==> src/rtl/load_writeback_unit.sv <==
// Load/writeback unit: accepts one RV32I load, reads the word from memory with an
// ack/timeout handshake, extracts and extends the byte/half/word, then writes it back.
module load_writeback_unit #(
    parameter int unsigned XLEN    = 32,
    parameter int unsigned TIMEOUT = 16
) (
    input  logic            clk,
    input  logic            rst,
    input  logic            ld_valid,
    output logic            ld_ready,
    input  logic [XLEN-1:0] ld_addr,
    input  logic [2:0]      ld_funct3,
    input  logic [4:0]      ld_rd,
    output logic            mem_req,
    output logic [XLEN-1:0] mem_addr,
    input  logic            mem_ack,
    input  logic [XLEN-1:0] mem_rdata,
    output logic            rf_we,
    output logic [4:0]      rf_rd,
    output logic [XLEN-1:0] rf_data,
    output logic            busy,
    output logic            misaligned,
    output logic            timeout
);

    localparam int unsigned CntW = $clog2(TIMEOUT + 1);

    typedef enum logic [1:0] {StIdle, StReq, StWb} state_e;

    state_e          state_q, state_d;
    logic [CntW-1:0] cnt_q, cnt_d;
    logic [XLEN-1:0] addr_q;
    logic [2:0]      funct3_q;
    logic [4:0]      rd_q;
    logic [XLEN-1:0] rf_data_q;
    logic [4:0]      rf_rd_q;
    logic            mis_q, to_q;

    logic            accept, ld_err, timed_out;
    logic [7:0]      byte_sel;
    logic [15:0]     half_sel;
    logic [XLEN-1:0] ext;

    assign ld_ready  = rst && (state_q == StIdle);
    assign accept    = ld_valid && ld_ready;
    // cnt_q holds the number of REQ cycles already completed before this one
    assign timed_out = (cnt_q == CntW'(TIMEOUT - 1));

    always_comb begin
        ld_err = 1'b0;
        unique case (ld_funct3)
            3'b000, 3'b100: ld_err = 1'b0;
            3'b001, 3'b101: ld_err = ld_addr[0];
            3'b010:         ld_err = (ld_addr[1:0] != 2'b00);
            default:        ld_err = 1'b1;
        endcase
    end

    assign byte_sel = mem_rdata[{addr_q[1:0], 3'b000} +: 8];
    assign half_sel = mem_rdata[{addr_q[1], 4'b0000} +: 16];

    always_comb begin
        ext = mem_rdata;
        unique case (funct3_q)
            3'b000:  ext = {{(XLEN - 8){byte_sel[7]}}, byte_sel};
            3'b001:  ext = {{(XLEN - 16){half_sel[15]}}, half_sel};
            3'b100:  ext = {{(XLEN - 8){1'b0}}, byte_sel};
            3'b101:  ext = {{(XLEN - 16){1'b0}}, half_sel};
            default: ext = mem_rdata;
        endcase
    end

    always_comb begin
        state_d = state_q;
        cnt_d   = cnt_q;
        unique case (state_q)
            StIdle: begin
                if (accept && !ld_err) begin
                    state_d = StReq;
                    cnt_d   = '0;
                end
            end
            StReq: begin
                cnt_d = cnt_q + CntW'(1);
                if (mem_ack) begin
                    state_d = StWb;
                end else if (timed_out) begin
                    state_d = StIdle;
                end
            end
            StWb:    state_d = StIdle;
            default: state_d = StIdle;
        endcase
    end

    always_ff @(posedge clk or negedge rst) begin
        if (!rst) begin
            state_q   <= StIdle;
            cnt_q     <= '0;
            addr_q    <= '0;
            funct3_q  <= '0;
            rd_q      <= '0;
            rf_data_q <= '0;
            rf_rd_q   <= '0;
            mis_q     <= 1'b0;
            to_q      <= 1'b0;
        end else begin
            state_q <= state_d;
            cnt_q   <= cnt_d;
            mis_q   <= accept && ld_err;
            to_q    <= (state_q == StReq) && !mem_ack && timed_out;
            if (accept) begin
                addr_q   <= ld_addr;
                funct3_q <= ld_funct3;
                rd_q     <= ld_rd;
            end
            if ((state_q == StReq) && mem_ack) begin
                rf_data_q <= ext;
                rf_rd_q   <= rd_q;
            end
        end
    end

    assign busy       = (state_q != StIdle);
    assign mem_req    = (state_q == StReq);
    assign mem_addr   = mem_req ? {addr_q[XLEN-1:2], 2'b00} : '0;
    // rd 0 still walks through WB but must never reach the register file
    assign rf_we      = (state_q == StWb) && (rd_q != 5'd0);
    assign rf_rd      = rf_rd_q;
    assign rf_data    = rf_data_q;
    assign misaligned = mis_q;
    assign timeout    = to_q;

endmodule

==> config.mk <==
export PLATFORM = asap7
export DESIGN_NAME = load_writeback_unit
export DESIGN_NICKNAME = d
export VERILOG_FILES = /design/src/rtl/load_writeback_unit.sv
export SDC_FILE = /design/constraint.sdc
export NUM_CORES = 1
export LEC_CHECK = 0
export ABC_AREA = 0
export ABC_CLOCK_PERIOD_IN_PS = 540
export BUFFER_PORTS_ARGS = -buffer_cell BUFx2_ASAP7_75t_R
export CAP_MARGIN = 40
export CORE_MARGIN = 1.2
export CORE_UTILIZATION = 55
export CORNER = WC
export CTS_BUF_LIST = BUFx4_ASAP7_75t_R
export CTS_CLUSTER_DIAMETER = 25
export DETAILED_ROUTE_END_ITERATION = 10
export GPL_TIMING_DRIVEN = 0
export PLACE_DENSITY = 0.84
export SLEW_MARGIN = 40
export SYNTH_ARGS = -nofsm -noshare
export SYNTH_HDL_FRONTEND = slang
export SYNTH_SLANG_ARGS = --single-unit
==> constraint.sdc <==
# times in ps, capacitances in fF
create_clock -name clk -period 540 [get_ports clk]
set_input_delay 54 -clock clk [delete_from_list [all_inputs] [get_ports clk]]
set_output_delay 54 -clock clk [all_outputs]
set_load 1 [all_outputs]
==> results of run 1 <==
## critical path, stage by stage (launching register included)
cell and delay (ps):
DFFASRHQNx1 93, BUFx6f 35, INVx1 17, NAND2x1 49, BUFx2 82, NOR2x1 31
BUFx2 36
## power breakdown
group | leakage, nW | total [W] | internal (W) | switching [W]
logic | 651 | 0.000197 | 0.000101 | 0.0000951
registers | 210 | 0.000236 | 0.000200 | 0.0000363
clock network | 23.8 | 0.0000815 | 0.0000286 | 0.0000529
total | 884 | 0.000514 | 0.000329 | 0.000184
## cell type report
type                       instances  share of cell area, %
sequential                        86                   36.1
multi-input combinational        277                   30.5
timing repair buffer             215                   18.0
tie                               88                   4.26
buffer                            34                   3.40
inverter                          68                   3.31
tap                               80                   2.58
clock buffer                       9                   1.02
clock inverter                     7                  0.871
## how the worst min path moves through the flow
stage                              end  depth (start not counted)  slack [ps]                   start
3_5_place_dp     addr_q[6]$_DFFE_PN0P_                          1          64                     rst
5_1_grt        funct3_q[2]$_DFFE_PN0P_                          3           1            ld_funct3[2]
3_3_place_gp    rf_data[0]$_DFFE_PN0P_                          1          83  rf_data[0]$_DFFE_PN0P_
4_1_cts          addr_q[1]$_DFFE_PN0P_                          3           1              ld_addr[1]
2_1_floorplan    addr_q[0]$_DFFE_PN0P_                          0          26                     rst
6_report        state_q[0]$_DFFE_PN0P_                          4           5                 mem_ack
## per-stage QoR
stage          cells  total power (W)  hold WS (ps)  cell area [um2]  util, %
6_report         864         0.000514          5.03             90.4     76.7
5_1_grt          864         0.000533          1.31             90.4     76.7
4_1_cts          862         0.000514          1.11             90.2     76.6
3_5_place_dp     783         0.000429          63.5             83.9     71.2
3_3_place_gp     781         0.000423          82.5             83.2     70.6
2_1_floorplan    553         0.000360          25.8             70.1        -
## flip-flops by register name (all words and copies together) (netlist names)
| register | cells |
|---|---|
| addr_q | 32 |
| misaligned | 1 |
| rd_q | 5 |
| timeout | 1 |
| state_q | 2 |
| funct3_q | 3 |
| cnt_q | 5 |
| rf_rd | 5 |
| rf_data | 32 |
## logic make-up after synthesis
logic type,share of synthesized area [%]
simple gates,20.4
flops,49.2
compound gates,21.2
other cells,0.132
buf+inv,9.15
## cell usage in the layout, fill, tap and decap left out, drive strengths merged, types with 2 or more instances in the layout
cell and n:
DFFASRHQN 86, OA21 10, AO32 2, INV 74, AOI22 31, TIELO 2, TIEHI 86, NOR2 75
OR3 20, OA211 18, AO21 50, AND3 9, AOI21 10, BUF 258, AND2 7, NAND2 38
OAI21 2
## per-layer routing
| layer | global-route usage, % | vias to the layer above | share of wire [%] |
|---|---|---|---|
| M1 | - | 2050 | - |
| M2 | 22.6 | 2912 | 30 |
| M3 | 21.4 | 499 | 48 |
| M4 | 4.35 | 121 | 14 |
| M5 | 6.00 | 2 | 7.7 |
| M6 | 0 | 0 | 0 |
| M7 | 0 | - | 0 |
==> metrics.md, run 1 <==
| Metric | Value |
|---|---|
| Highest clock rate | 2020 MHz |
| Die ar. | 179 um2 |
| IO Pins | 151 |
| Total global-route track usage | 11.0% |
| Synth area leader | DFFASRHQNx1 |
| Synthesized area | 66.3 um2 |
| Synth Flop Type | DFFASRHQNx1 |
| M4 WL post-DR | 220 um |
| FFs w/ async S/R, synth | 100% |
| RSZ-0062 raised after global routing | false |
| Vert. Die Dim | 13.4 um |
| Clock sink total | 86 |
| DRT iter0 DRCs | 186 |
| Hpwl dp | 1.22 mm |
| Setup slack after layout | 45.4 ps |
| # setup viols final | 0 |
| Slew headroom | 54.1% |
| Fillers | 566 |
| Worst Path Arrival | 441 ps |
| Top-count cell post-synth | DFFASRHQNx1 |
| Setup crit end kind | output pin |
| Fin. max-slew vios | 0 |
| Sum Neg Setup Slack | 0 ps |
| Synthesis-to-layout area growth | 36.3% |
| Worst slack at placement | 57.2 ps |
| Vias in the first global route | 5217 |
| Outcome | complete, no violations |
| Commonest cells post-synth | DFFASRHQNx1 (86), NOR2x1 (75), INVx1 (67), AO21x1 (50), NAND2x1 (36) |
| CTS Buf Count | 9 |
| CP endpoint | mem_addr[20] |
| Static leakage | 884 nW |
| RR Startpoint | funct3_q[0]$_DFFE_PN0P_ |
| Reg2reg end | rf_data[24]$_DFFE_PN0P_ |
| Synth Warn # | 1 |
| Via count | 5584 |
| Worst EP required | 486 ps |
| H-tree levels | 3 |
| Clock buffer depth | 2 |
| Via density | 6.46 |
| Startpoint types | flip-flop |
| Pwr Density | 5690 nW/um2 |
| Hold-fix buffers, CTS | 63 |
| Max cap viols | 0 |
| WL per Instance | 1.87 um |
| Gates resized, CTS repair | 0 |
| Setup Fix Bufs, Post-CTS | 0 |
| Later-pin clock latency in the skew report | 94 ps |
| Avg Cell Area, Syn | 0.142 um2 |
| R2R cell count | 6 |
| Tmin final | 495 ps |
| Multi-input gate area | 27.6 um2 |
| PortBufs | 148 |
| Critical path peak fanout | 10 |
| Antenna viol nets, final | 0 |
| Critical path class | flip-flop to output pin |
| Cells after Synth | 467 |
| Register area | 32.6 um2 |
| Grt ovf | 0 |
| Root Driver | BUFx4 |
| Worst slew pin tran | 147 ps |
| Worst VDD drop | 3170 uV |
| Synth top area share | 49.2% |
| Seq/Total Area, Yosys | 49.2% |
| Row count | 40 |
| Worst Setup SP | state_q[0]$_DFFE_PN0P_ |
| TritonCTS clock tree | done |
| GP Congestion | 0.588 |
| Inserted Diodes | 0 |
| Most area-consuming cells after synthesis | DFFASRHQNx1 (49%), NOR2x1 (9.9%), AOI22x1 (6.8%) |
| Share of cells above drive strength 1 | 38.9% |
| M3 WL | 780 um |
| 1st-pass router iterations | 4 |
| Starting density of the core | 56.3% |
| Hold Path Class | primary input to flip-flop |
| Core area | 118 um2 |
| Synth Register Bits | 86 |
| DRC | 0 |
| Clock Skews | 6.84 ps |
| Largest net degree at the start of global routing | 34 |
| Cell variety after synth | 28 |
| Part of the cycle the worst path needs | 91.6% |
| Total Wirelength | 1.62 mm |
| Worst-path clk slew | 40 ps |
| Global-route wire length before repair | 2.52 mm |
| Hold Vio Cnt, Final | 0 |
| Wl on M2 | 493 um |
| Final nets | 855 |
| Die width | 13.4 um |
| Reg2reg setup slack | 112 ps |
(Power assumes the default switching activity.)
==> run 2, diff against run 1 <==
--- a/config.mk
+++ b/config.mk
@@ -7,3 +7,3 @@
 export LEC_CHECK = 0
-export ABC_AREA = 0
+export ABC_AREA = 1
 export ABC_CLOCK_PERIOD_IN_PS = 540
==> constraint.sdc (replaced) <==
# times in ps, capacitances in fF
create_clock -name clk -period 540 [get_ports clk]
set_input_delay 135 -clock clk [delete_from_list [all_inputs] [get_ports clk]]
set_output_delay 135 -clock clk [all_outputs]
set_load 1 [all_outputs]
==> run 2 against run 1 <==
Clock skew is 0.54 ps higher. Critical endpoint is now mem_addr[7]. Wire length down 6.0%. Sequential share of layout area is 0.68 points higher. Critical path depth shrank 2. Largest power group is now combinational cells. Largest cell class unchanged. Cell area down 1.8%.
==> metrics.md, run 2 <==
| Metric | Value |
|---|---|
| Reg2reg end | rf_data[27]$_DFFE_PN0P_ (was rf_data[24]$_DFFE_PN0P_) |
| Worst slew pin tran | 159 ps (was 147 ps) |
| Row count | 40 (unchanged) |
| FFs w/ async S/R, synth | 100% (unchanged) |
| Highest clock rate | 1920 MHz (was 2020 MHz) |
| Synthesis-to-layout area growth | 28.3% (was 36.3%) |
| Outcome | complete, no violations (unchanged) |
| Fin. max-slew vios | 0 (unchanged) |
| Switching pwr | 0.000203 W (was 0.000184 W) |
| Static leakage | 841 nW (was 884 nW) |
| Core area | 120 um2 (was 118 um2) |
| Total Wirelength | 1.52 mm (was 1.62 mm) |
| Die ar. | 185 um2 (was 179 um2) |
| H-tree levels | 3 (unchanged) |
| IO Pins | 151 (unchanged) |
| Global-route wire length before repair | 2.45 mm (was 2.52 mm) |
| R2R cell count | 7 (was 6) |
| Top-count cell post-synth | NOR2x1 (was DFFASRHQNx1) |
| Cell Int Power | 0.000340 W (was 0.000329 W) |
| Power share of the clock group | 15.3% (was 15.8%) |
| Pwr Density | 6140 nW/um2 (was 5690 nW/um2) |
| Synth Register Bits | 86 (unchanged) |
| Setup crit end kind | output pin (unchanged) |
| Hold Path Class | primary input to asynchronous set/reset pin (was primary input to flip-flop) |
| Critical path class | flip-flop to output pin (unchanged) |
| WL per Instance | 1.83 um (was 1.87 um) |
| Die width | 13.6 um (was 13.4 um) |
| Critical path peak fanout | 10 (unchanged) |
| CTS Buf Count | 9 (unchanged) |
| Grt ovf | 0 (unchanged) |
| Gate power share | 42.7% (was 38.2%) |
| Clock sink total | 86 (unchanged) |
| DRC | 0 (unchanged) |
| GP Congestion | 0.575 (was 0.588) |
| Synth area leader | DFFASRHQNx1 (unchanged) |
| Part of the cycle the worst path needs | 96.6% (was 91.6%) |
| Worst EP required | 405 ps (was 486 ps) |
| Cell variety after synth | 24 (was 28) |
| RSZ-0062 raised after global routing | true (was false) |
| Commonest cells post-synth | NOR2x1 (113), DFFASRHQNx1 (86), INVx1 (64), AOI21x1 (55), AO21x1 (49) (was DFFASRHQNx1 (86), NOR2x1 (75), INVx1 (67), AO21x1 (50), NAND2x1 (36)) |
| Synth Warn # | 1 (unchanged) |
| Tmin final | 522 ps (was 495 ps) |
| RR Startpoint | addr_q[0]$_DFFE_PN0P_ (was funct3_q[0]$_DFFE_PN0P_) |
| Worst Setup SP | state_q[1]$_DFFE_PN0P_ (was state_q[0]$_DFFE_PN0P_) |
| Final nets | 823 (was 855) |
| Fillers | 648 (was 566) |
| PortBufs | 148 (unchanged) |
| Antenna viol nets, final | 0 (unchanged) |
| Inserted Diodes | 0 (unchanged) |
| Avg Cell Area, Syn | 0.139 um2 (was 0.142 um2) |
| Seq pwr share | 42.0% (was 45.9%) |
| Total global-route track usage | 10.4% (was 11.0%) |
| Synth Flop Type | DFFASRHQNx1 (unchanged) |
| Worst VDD drop | 3670 uV (was 3170 uV) |
| Sum Neg Setup Slack | 0 ps (unchanged) |
| Max cap viols | 0 (unchanged) |
| Clock Skews | 7.38 ps (was 6.84 ps) |
| Vias in the first global route | 5109 (was 5217) |
| Largest net degree at the start of global routing | 25 (was 34) |
| Cells after Synth | 497 (was 467) |
| Synth top area share | 47.2% (was 49.2%) |
| Seq/Total Area, Yosys | 47.2% (was 49.2%) |
| Via density | 6.27 (was 6.46) |
| Design area | 88.7 um2 (was 90.4 um2) |
| Most frequent cells in the layout | BUFx2 (168), NOR2x1 (113), DFFASRHQNx1 (86), TIEHIx1 (86), INVx1 (64) (was BUFx2 (232), DFFASRHQNx1 (86), TIEHIx1 (86)) |
| DRT iter0 DRCs | 76 (was 186) |
| Clock buffer depth | 2 (unchanged) |
| Sw frac | 37.3% (was 35.8%) |
| Most area-consuming cells after synthesis | DFFASRHQNx1 (47%), NOR2x1 (14%), AOI21x1 (9.3%) (was DFFASRHQNx1 (49%), NOR2x1 (9.9%), AOI22x1 (6.8%)) |
| Hold Vio Cnt, Final | 0 (unchanged) |
| Starting density of the core | 57.5% (was 56.3%) |
| Slew headroom | 50.5% (was 54.1%) |
| Hpwl dp | 1.25 mm (was 1.22 mm) |
| 1st-pass router iterations | 4 (unchanged) |
| Reg2reg setup slack | 128 ps (was 112 ps) |
| Vert. Die Dim | 13.6 um (was 13.4 um) |
| Worst Path Arrival | 387 ps (was 441 ps) |
| Share of cells above drive strength 1 | 31.0% (was 38.9%) |
| CP endpoint | mem_addr[7] (was mem_addr[20]) |
| Hold-fix buffers, CTS | 0 (was 63) |
| Commonest non-fill, non-tap cell in the layout | BUFx2 (unchanged) |
| # setup viols final | 0 (unchanged) |
| Later-pin clock latency in the skew report | 94 ps (about the same) |
| Cell Area, Placed | 86.9 um2 (was 83.9 um2) |
| Via count | 5214 (was 5584) |
| Worst-path clk slew | 40 ps (about the same) |
| Worst Hold Margin | 28.6 ps (was 5.03 ps) |
| TritonCTS clock tree | done (unchanged) |
| Synthesized area | 69.1 um2 (was 66.3 um2) |
| Root Driver | BUFx4 (unchanged) |
| Startpoint types | flip-flop (unchanged) |
## run 2: timing repair
item | 4_1_cts | 5_1_grt
gates resized for setup | 3 | 0
setup buffers | 2 | 0
pin swaps | 0 | 0
endpoints found under the setup margin | 31 | 3
## run 2: stage by stage
stage               util (%)  setup WS (ps)  cells  power [W]
floorplan                  -            131    583   0.000393
global placement        71.6           -218    811   0.000460
detailed placement      72.4           28.4    814   0.000465
CTS                     73.8           15.5    832   0.000547
global route            73.8          -1.48    832   0.000567
finish                  73.8           18.3    832   0.000544
## run 2: cells by family after synthesis
family          count (synthesis)  synth area share, %
simple gates                  163                 21.3
flops                          86                 47.2
compound gates                151                 24.0
other cells                     2                0.127
buf+inv                        95                 7.44
## run 2: final cells by class
type	count	area, um2	share of cell area (%)
plain buffers	28	2.20	2.48
clock buffers	11	1.12	1.27
clock inverters	5	0.452	0.510
inverters	67	2.99	3.37
multi-input cells	314	31.3	35.3
flip-flops and latches	86	32.6	36.8
well taps	80	2.33	2.63
tie cells	88	3.85	4.34
repair buffers	153	11.9	13.4
## run 2: worst min path at each step
stage / start / endpoint
final: rst / rf_data[19]$_DFFE_PN0P_
after global routing: rst / rf_data[19]$_DFFE_PN0P_
after CTS: rst / addr_q[7]$_DFFE_PN0P_
after detailed placement: cnt_q[2]$_DFFE_PN0P_ / cnt_q[2]$_DFFE_PN0P_
after global placement: cnt_q[2]$_DFFE_PN0P_ / cnt_q[2]$_DFFE_PN0P_
after floorplan: cnt_q[2]$_DFFE_PN0P_ / cnt_q[2]$_DFFE_PN0P_
## run 2: critical path: stages (launching register included)
cell and delay (ps):
DFFASRHQNx1 113, NAND2x2 52, BUFx3 63, NOR2x1 26, BUFx2 34
## run 2: power by group through the flow
stage                     sequential (W)   clock, W  combinational [W]
final                           0.000228  0.0000835           0.000232
after global routing            0.000231  0.0000884           0.000247
after CTS                       0.000229  0.0000838           0.000234
after detailed placement        0.000233          0           0.000233
after global placement          0.000232          0           0.000227
after floorplan                 0.000230          0           0.000163
## run 2: layer usage
layer / global-route usage [%] / up-vias / routed length, um
M7: 0 / - / 0
M6: 0 / 0 / 0
M5: 4.21 / 0 / 91
M4: 4.46 / 103 / 205
M3: 20.1 / 394 / 714
M2: 22.7 / 2732 / 510
M1: - / 1985 / -
==> run 3, diff against run 2 <==
Settings changed: GPL_TIMING_DRIVEN 0 to unset.
==> run 3 against run 2 <==
Hold slack improved by 35 ps. Combinational power fell by 2%. Critical endpoint is now mem_addr[21]. Core utilization fell by 1.0 points. Total power fell by 1.3%. Sequential power barely moved. Global-route usage fell by 0.62 points. Sequential cell count did not move. Largest cell class unchanged. Cell area fell by 1.4%. Clock-buffer cell count fell by 1.
==> metrics.md, run 3 (synthesized netlist as in run 2, its figures left out) <==
| Metric | Value |
|---|---|
| Static leakage | 812 nW (was 841 nW) |
| Part of the cycle the worst path needs | 97.2% (was 96.6%) |
| Max cap viols | 0 (unchanged) |
| Clock buffer depth | 2 (unchanged) |
| Synthesis-to-layout area growth | 26.5% (was 28.3%) |
| Worst VDD drop | 3690 uV (was 3670 uV) |
| Row count | 40 (unchanged) |
| Worst-path clk slew | 41 ps (was 40 ps) |
| Pwr Density | 6140 nW/um2 (about the same) |
| DP Cell Count | 795 (was 814) |
| Hold depth | 2 |
| Inserted Diodes | 0 (unchanged) |
| Tmin final | 525 ps (was 522 ps) |
| Worst EP required | 405 ps (about the same) |
| Share of cells above drive strength 1 | 29.4% (was 31.0%) |
| Via count | 5090 (was 5214) |
| Worst Hold Margin | 64.1 ps (was 28.6 ps) |
| IO Pins | 151 (unchanged) |
| Fin. max-slew vios | 0 (unchanged) |
| Reg2reg end | rf_data[20]$_DFFE_PN0P_ (was rf_data[27]$_DFFE_PN0P_) |
| Sum Neg Setup Slack | 0 ps (unchanged) |
| Via density | 6.25 (was 6.27) |
| Finished Layout Cells | 815 (was 832) |
| Clock Skews | 5.86 ps (was 7.38 ps) |
| Clock sink total | 86 (unchanged) |
| Largest net degree at the start of global routing | 67 (was 25) |
| CTS Buf Count | 9 (unchanged) |
| Later-pin clock latency in the skew report | 93 ps (was 94 ps) |
| Worst hold start | ld_addr[18] |
| Hpwl dp | 1.15 mm (was 1.25 mm) |
| Vert. Die Dim | 13.6 um (unchanged) |
| Die width | 13.6 um (unchanged) |
| TritonCTS clock tree | done (unchanged) |
| Total global-route track usage | 9.75% (was 10.4%) |
| R2R cell count | 7 (unchanged) |
| # setup viols final | 0 (unchanged) |
| Worst slew pin tran | 185 ps (was 159 ps) |
| Final nets | 806 (was 823) |
| Reg2reg setup slack | 78 ps (was 128 ps) |
| Commonest non-fill, non-tap cell in the layout | BUFx2 (unchanged) |
| PortBufs | 148 (unchanged) |
| Slew headroom | 42.3% (was 50.5%) |
| Global-route wire length before repair | 2.31 mm (was 2.45 mm) |
| Hold Path Class | primary input to flip-flop (was primary input to asynchronous set/reset pin) |
| Worst hold endpoint | addr_q[18]$_DFFE_PN0P_ |
| Antenna viol nets, final | 0 (unchanged) |
| RSZ-0062 raised after global routing | false (was true) |
| Starting density of the core | 57.5% (unchanged) |
| GP Congestion | 0.548 (was 0.575) |
| Setup crit end kind | output pin (unchanged) |
| H-tree levels | 3 (unchanged) |
| Core area | 120 um2 (unchanged) |
| Vias in the first global route | 4768 (was 5109) |
| Root Driver | BUFx4 (unchanged) |
| Critical path class | flip-flop to output pin (unchanged) |
| Most frequent cells in the layout | BUFx2 (156), NOR2x1 (113), DFFASRHQNx1 (86), TIEHIx1 (86), INVx1 (64) (was BUFx2 (168), NOR2x1 (113), DFFASRHQNx1 (86), TIEHIx1 (86), INVx1 (64)) |
| Startpoint types | flip-flop (unchanged) |
| RR Startpoint | state_q[0]$_DFFE_PN0P_ (was addr_q[0]$_DFFE_PN0P_) |
| Outcome | complete, no violations (unchanged) |
| 1st-pass router iterations | 3 (was 4) |
| Die ar. | 185 um2 (unchanged) |
| Worst Path Arrival | 390 ps (was 387 ps) |
| DRT iter0 DRCs | 65 (was 76) |
| WL per Instance | 1.79 um (was 1.83 um) |
| Hold Vio Cnt, Final | 0 (unchanged) |
| Critical path peak fanout | 19 (was 10) |
| Grt ovf | 0 (unchanged) |
| Total Wirelength | 1.46 mm (was 1.52 mm) |
| DRC | 0 (unchanged) |
| Highest clock rate | 1910 MHz (was 1920 MHz) |
==> run 3: cell types whose count changed in the layout (fill, tap and decap cells not counted), sizes merged <==
cell     change
BUF         -18
CKINVDC      +1
==> run 3: power breakdown <==
group          switching, W  internal (W)  leakage (nW)
Combinational      0.000125      0.000103           584
Sequential        0.0000266      0.000203           206
Clock             0.0000498     0.0000297          23.0
==> run 3: worst max path at each step <==
stage / from / end / slack [ps] / cells after the start
4_1_cts: state_q[0]$_DFFE_PN0P_ / mem_addr[21] / 12 / 5
2_1_floorplan: state_q[1]$_DFFE_PN0P_ / mem_addr[10] / 131 / 3
3_3_place_gp: state_q[1]$_DFFE_PN0P_ / mem_addr[3] / 80 / 4
6_report: state_q[1]$_DFFE_PN0P_ / mem_addr[21] / 15 / 4
3_5_place_dp: state_q[1]$_DFFE_PN0P_ / mem_addr[21] / 74 / 4
5_1_grt: state_q[1]$_DFFE_PN0P_ / mem_addr[2] / 0.2 / 4
==> run 3: per-stage QoR <==
| step | cell area, um2 | util, % | setup WS (ps) | power (W) |
|---|---|---|---|---|
| 4_1_cts | 86.8 | 72.2 | 12.0 | 0.000538 |
| 3_3_place_gp | 85.0 | 70.7 | 79.7 | 0.000457 |
| 3_5_place_dp | 85.0 | 70.7 | 73.5 | 0.000461 |
| 6_report | 87.5 | 72.8 | 15.3 | 0.000537 |
| 2_1_floorplan | 72.9 | - | 131 | 0.000393 |
| 5_1_grt | 87.5 | 72.8 | 0.220 | 0.000560 |
==> run 3: what timing repair did <==
item                                    in CTS  in global routing
setup buffers                                1                  1
gates cloned                                 0                  0
endpoints found under the setup margin      25                 18
pin swaps                                    1                  0
hold buffers                                 0                  0
gates resized for setup                      0                  0
==> run 3: critical path, stage by stage, from the launching register on <==
cell	delay, ps
DFFASRHQNx1	135
NAND2x2	42
BUFx6f	53
NOR2x1	25
BUFx2	35
==> run 3: metal layers <==
metal,track usage (%),routed length (um),part of all wire [%],up-vias
M1,-,-,-,1951
M2,21.9,506,35,2695
M3,18.2,668,46,350
M4,4.24,188,13,94
M5,4.21,92,6.3,0
M6,0,0,0,0
M7,0,0,0,-
==> run 3: area by class of cell <==
| type | instances | area, um2 |
|---|---|---|
| Clock buffer | 10 | 1.02 |
| Fill cell | 644 | 32.7 |
| Tie cell | 88 | 3.85 |
| Timing Repair Buffer | 164 | 12.7 |
| Multi-Input combinational cell | 314 | 31.3 |
| Inverter | 67 | 2.99 |
| Tap cell | 80 | 2.33 |
| Clock inverter | 6 | 0.656 |
| Sequential cell | 86 | 32.6 |
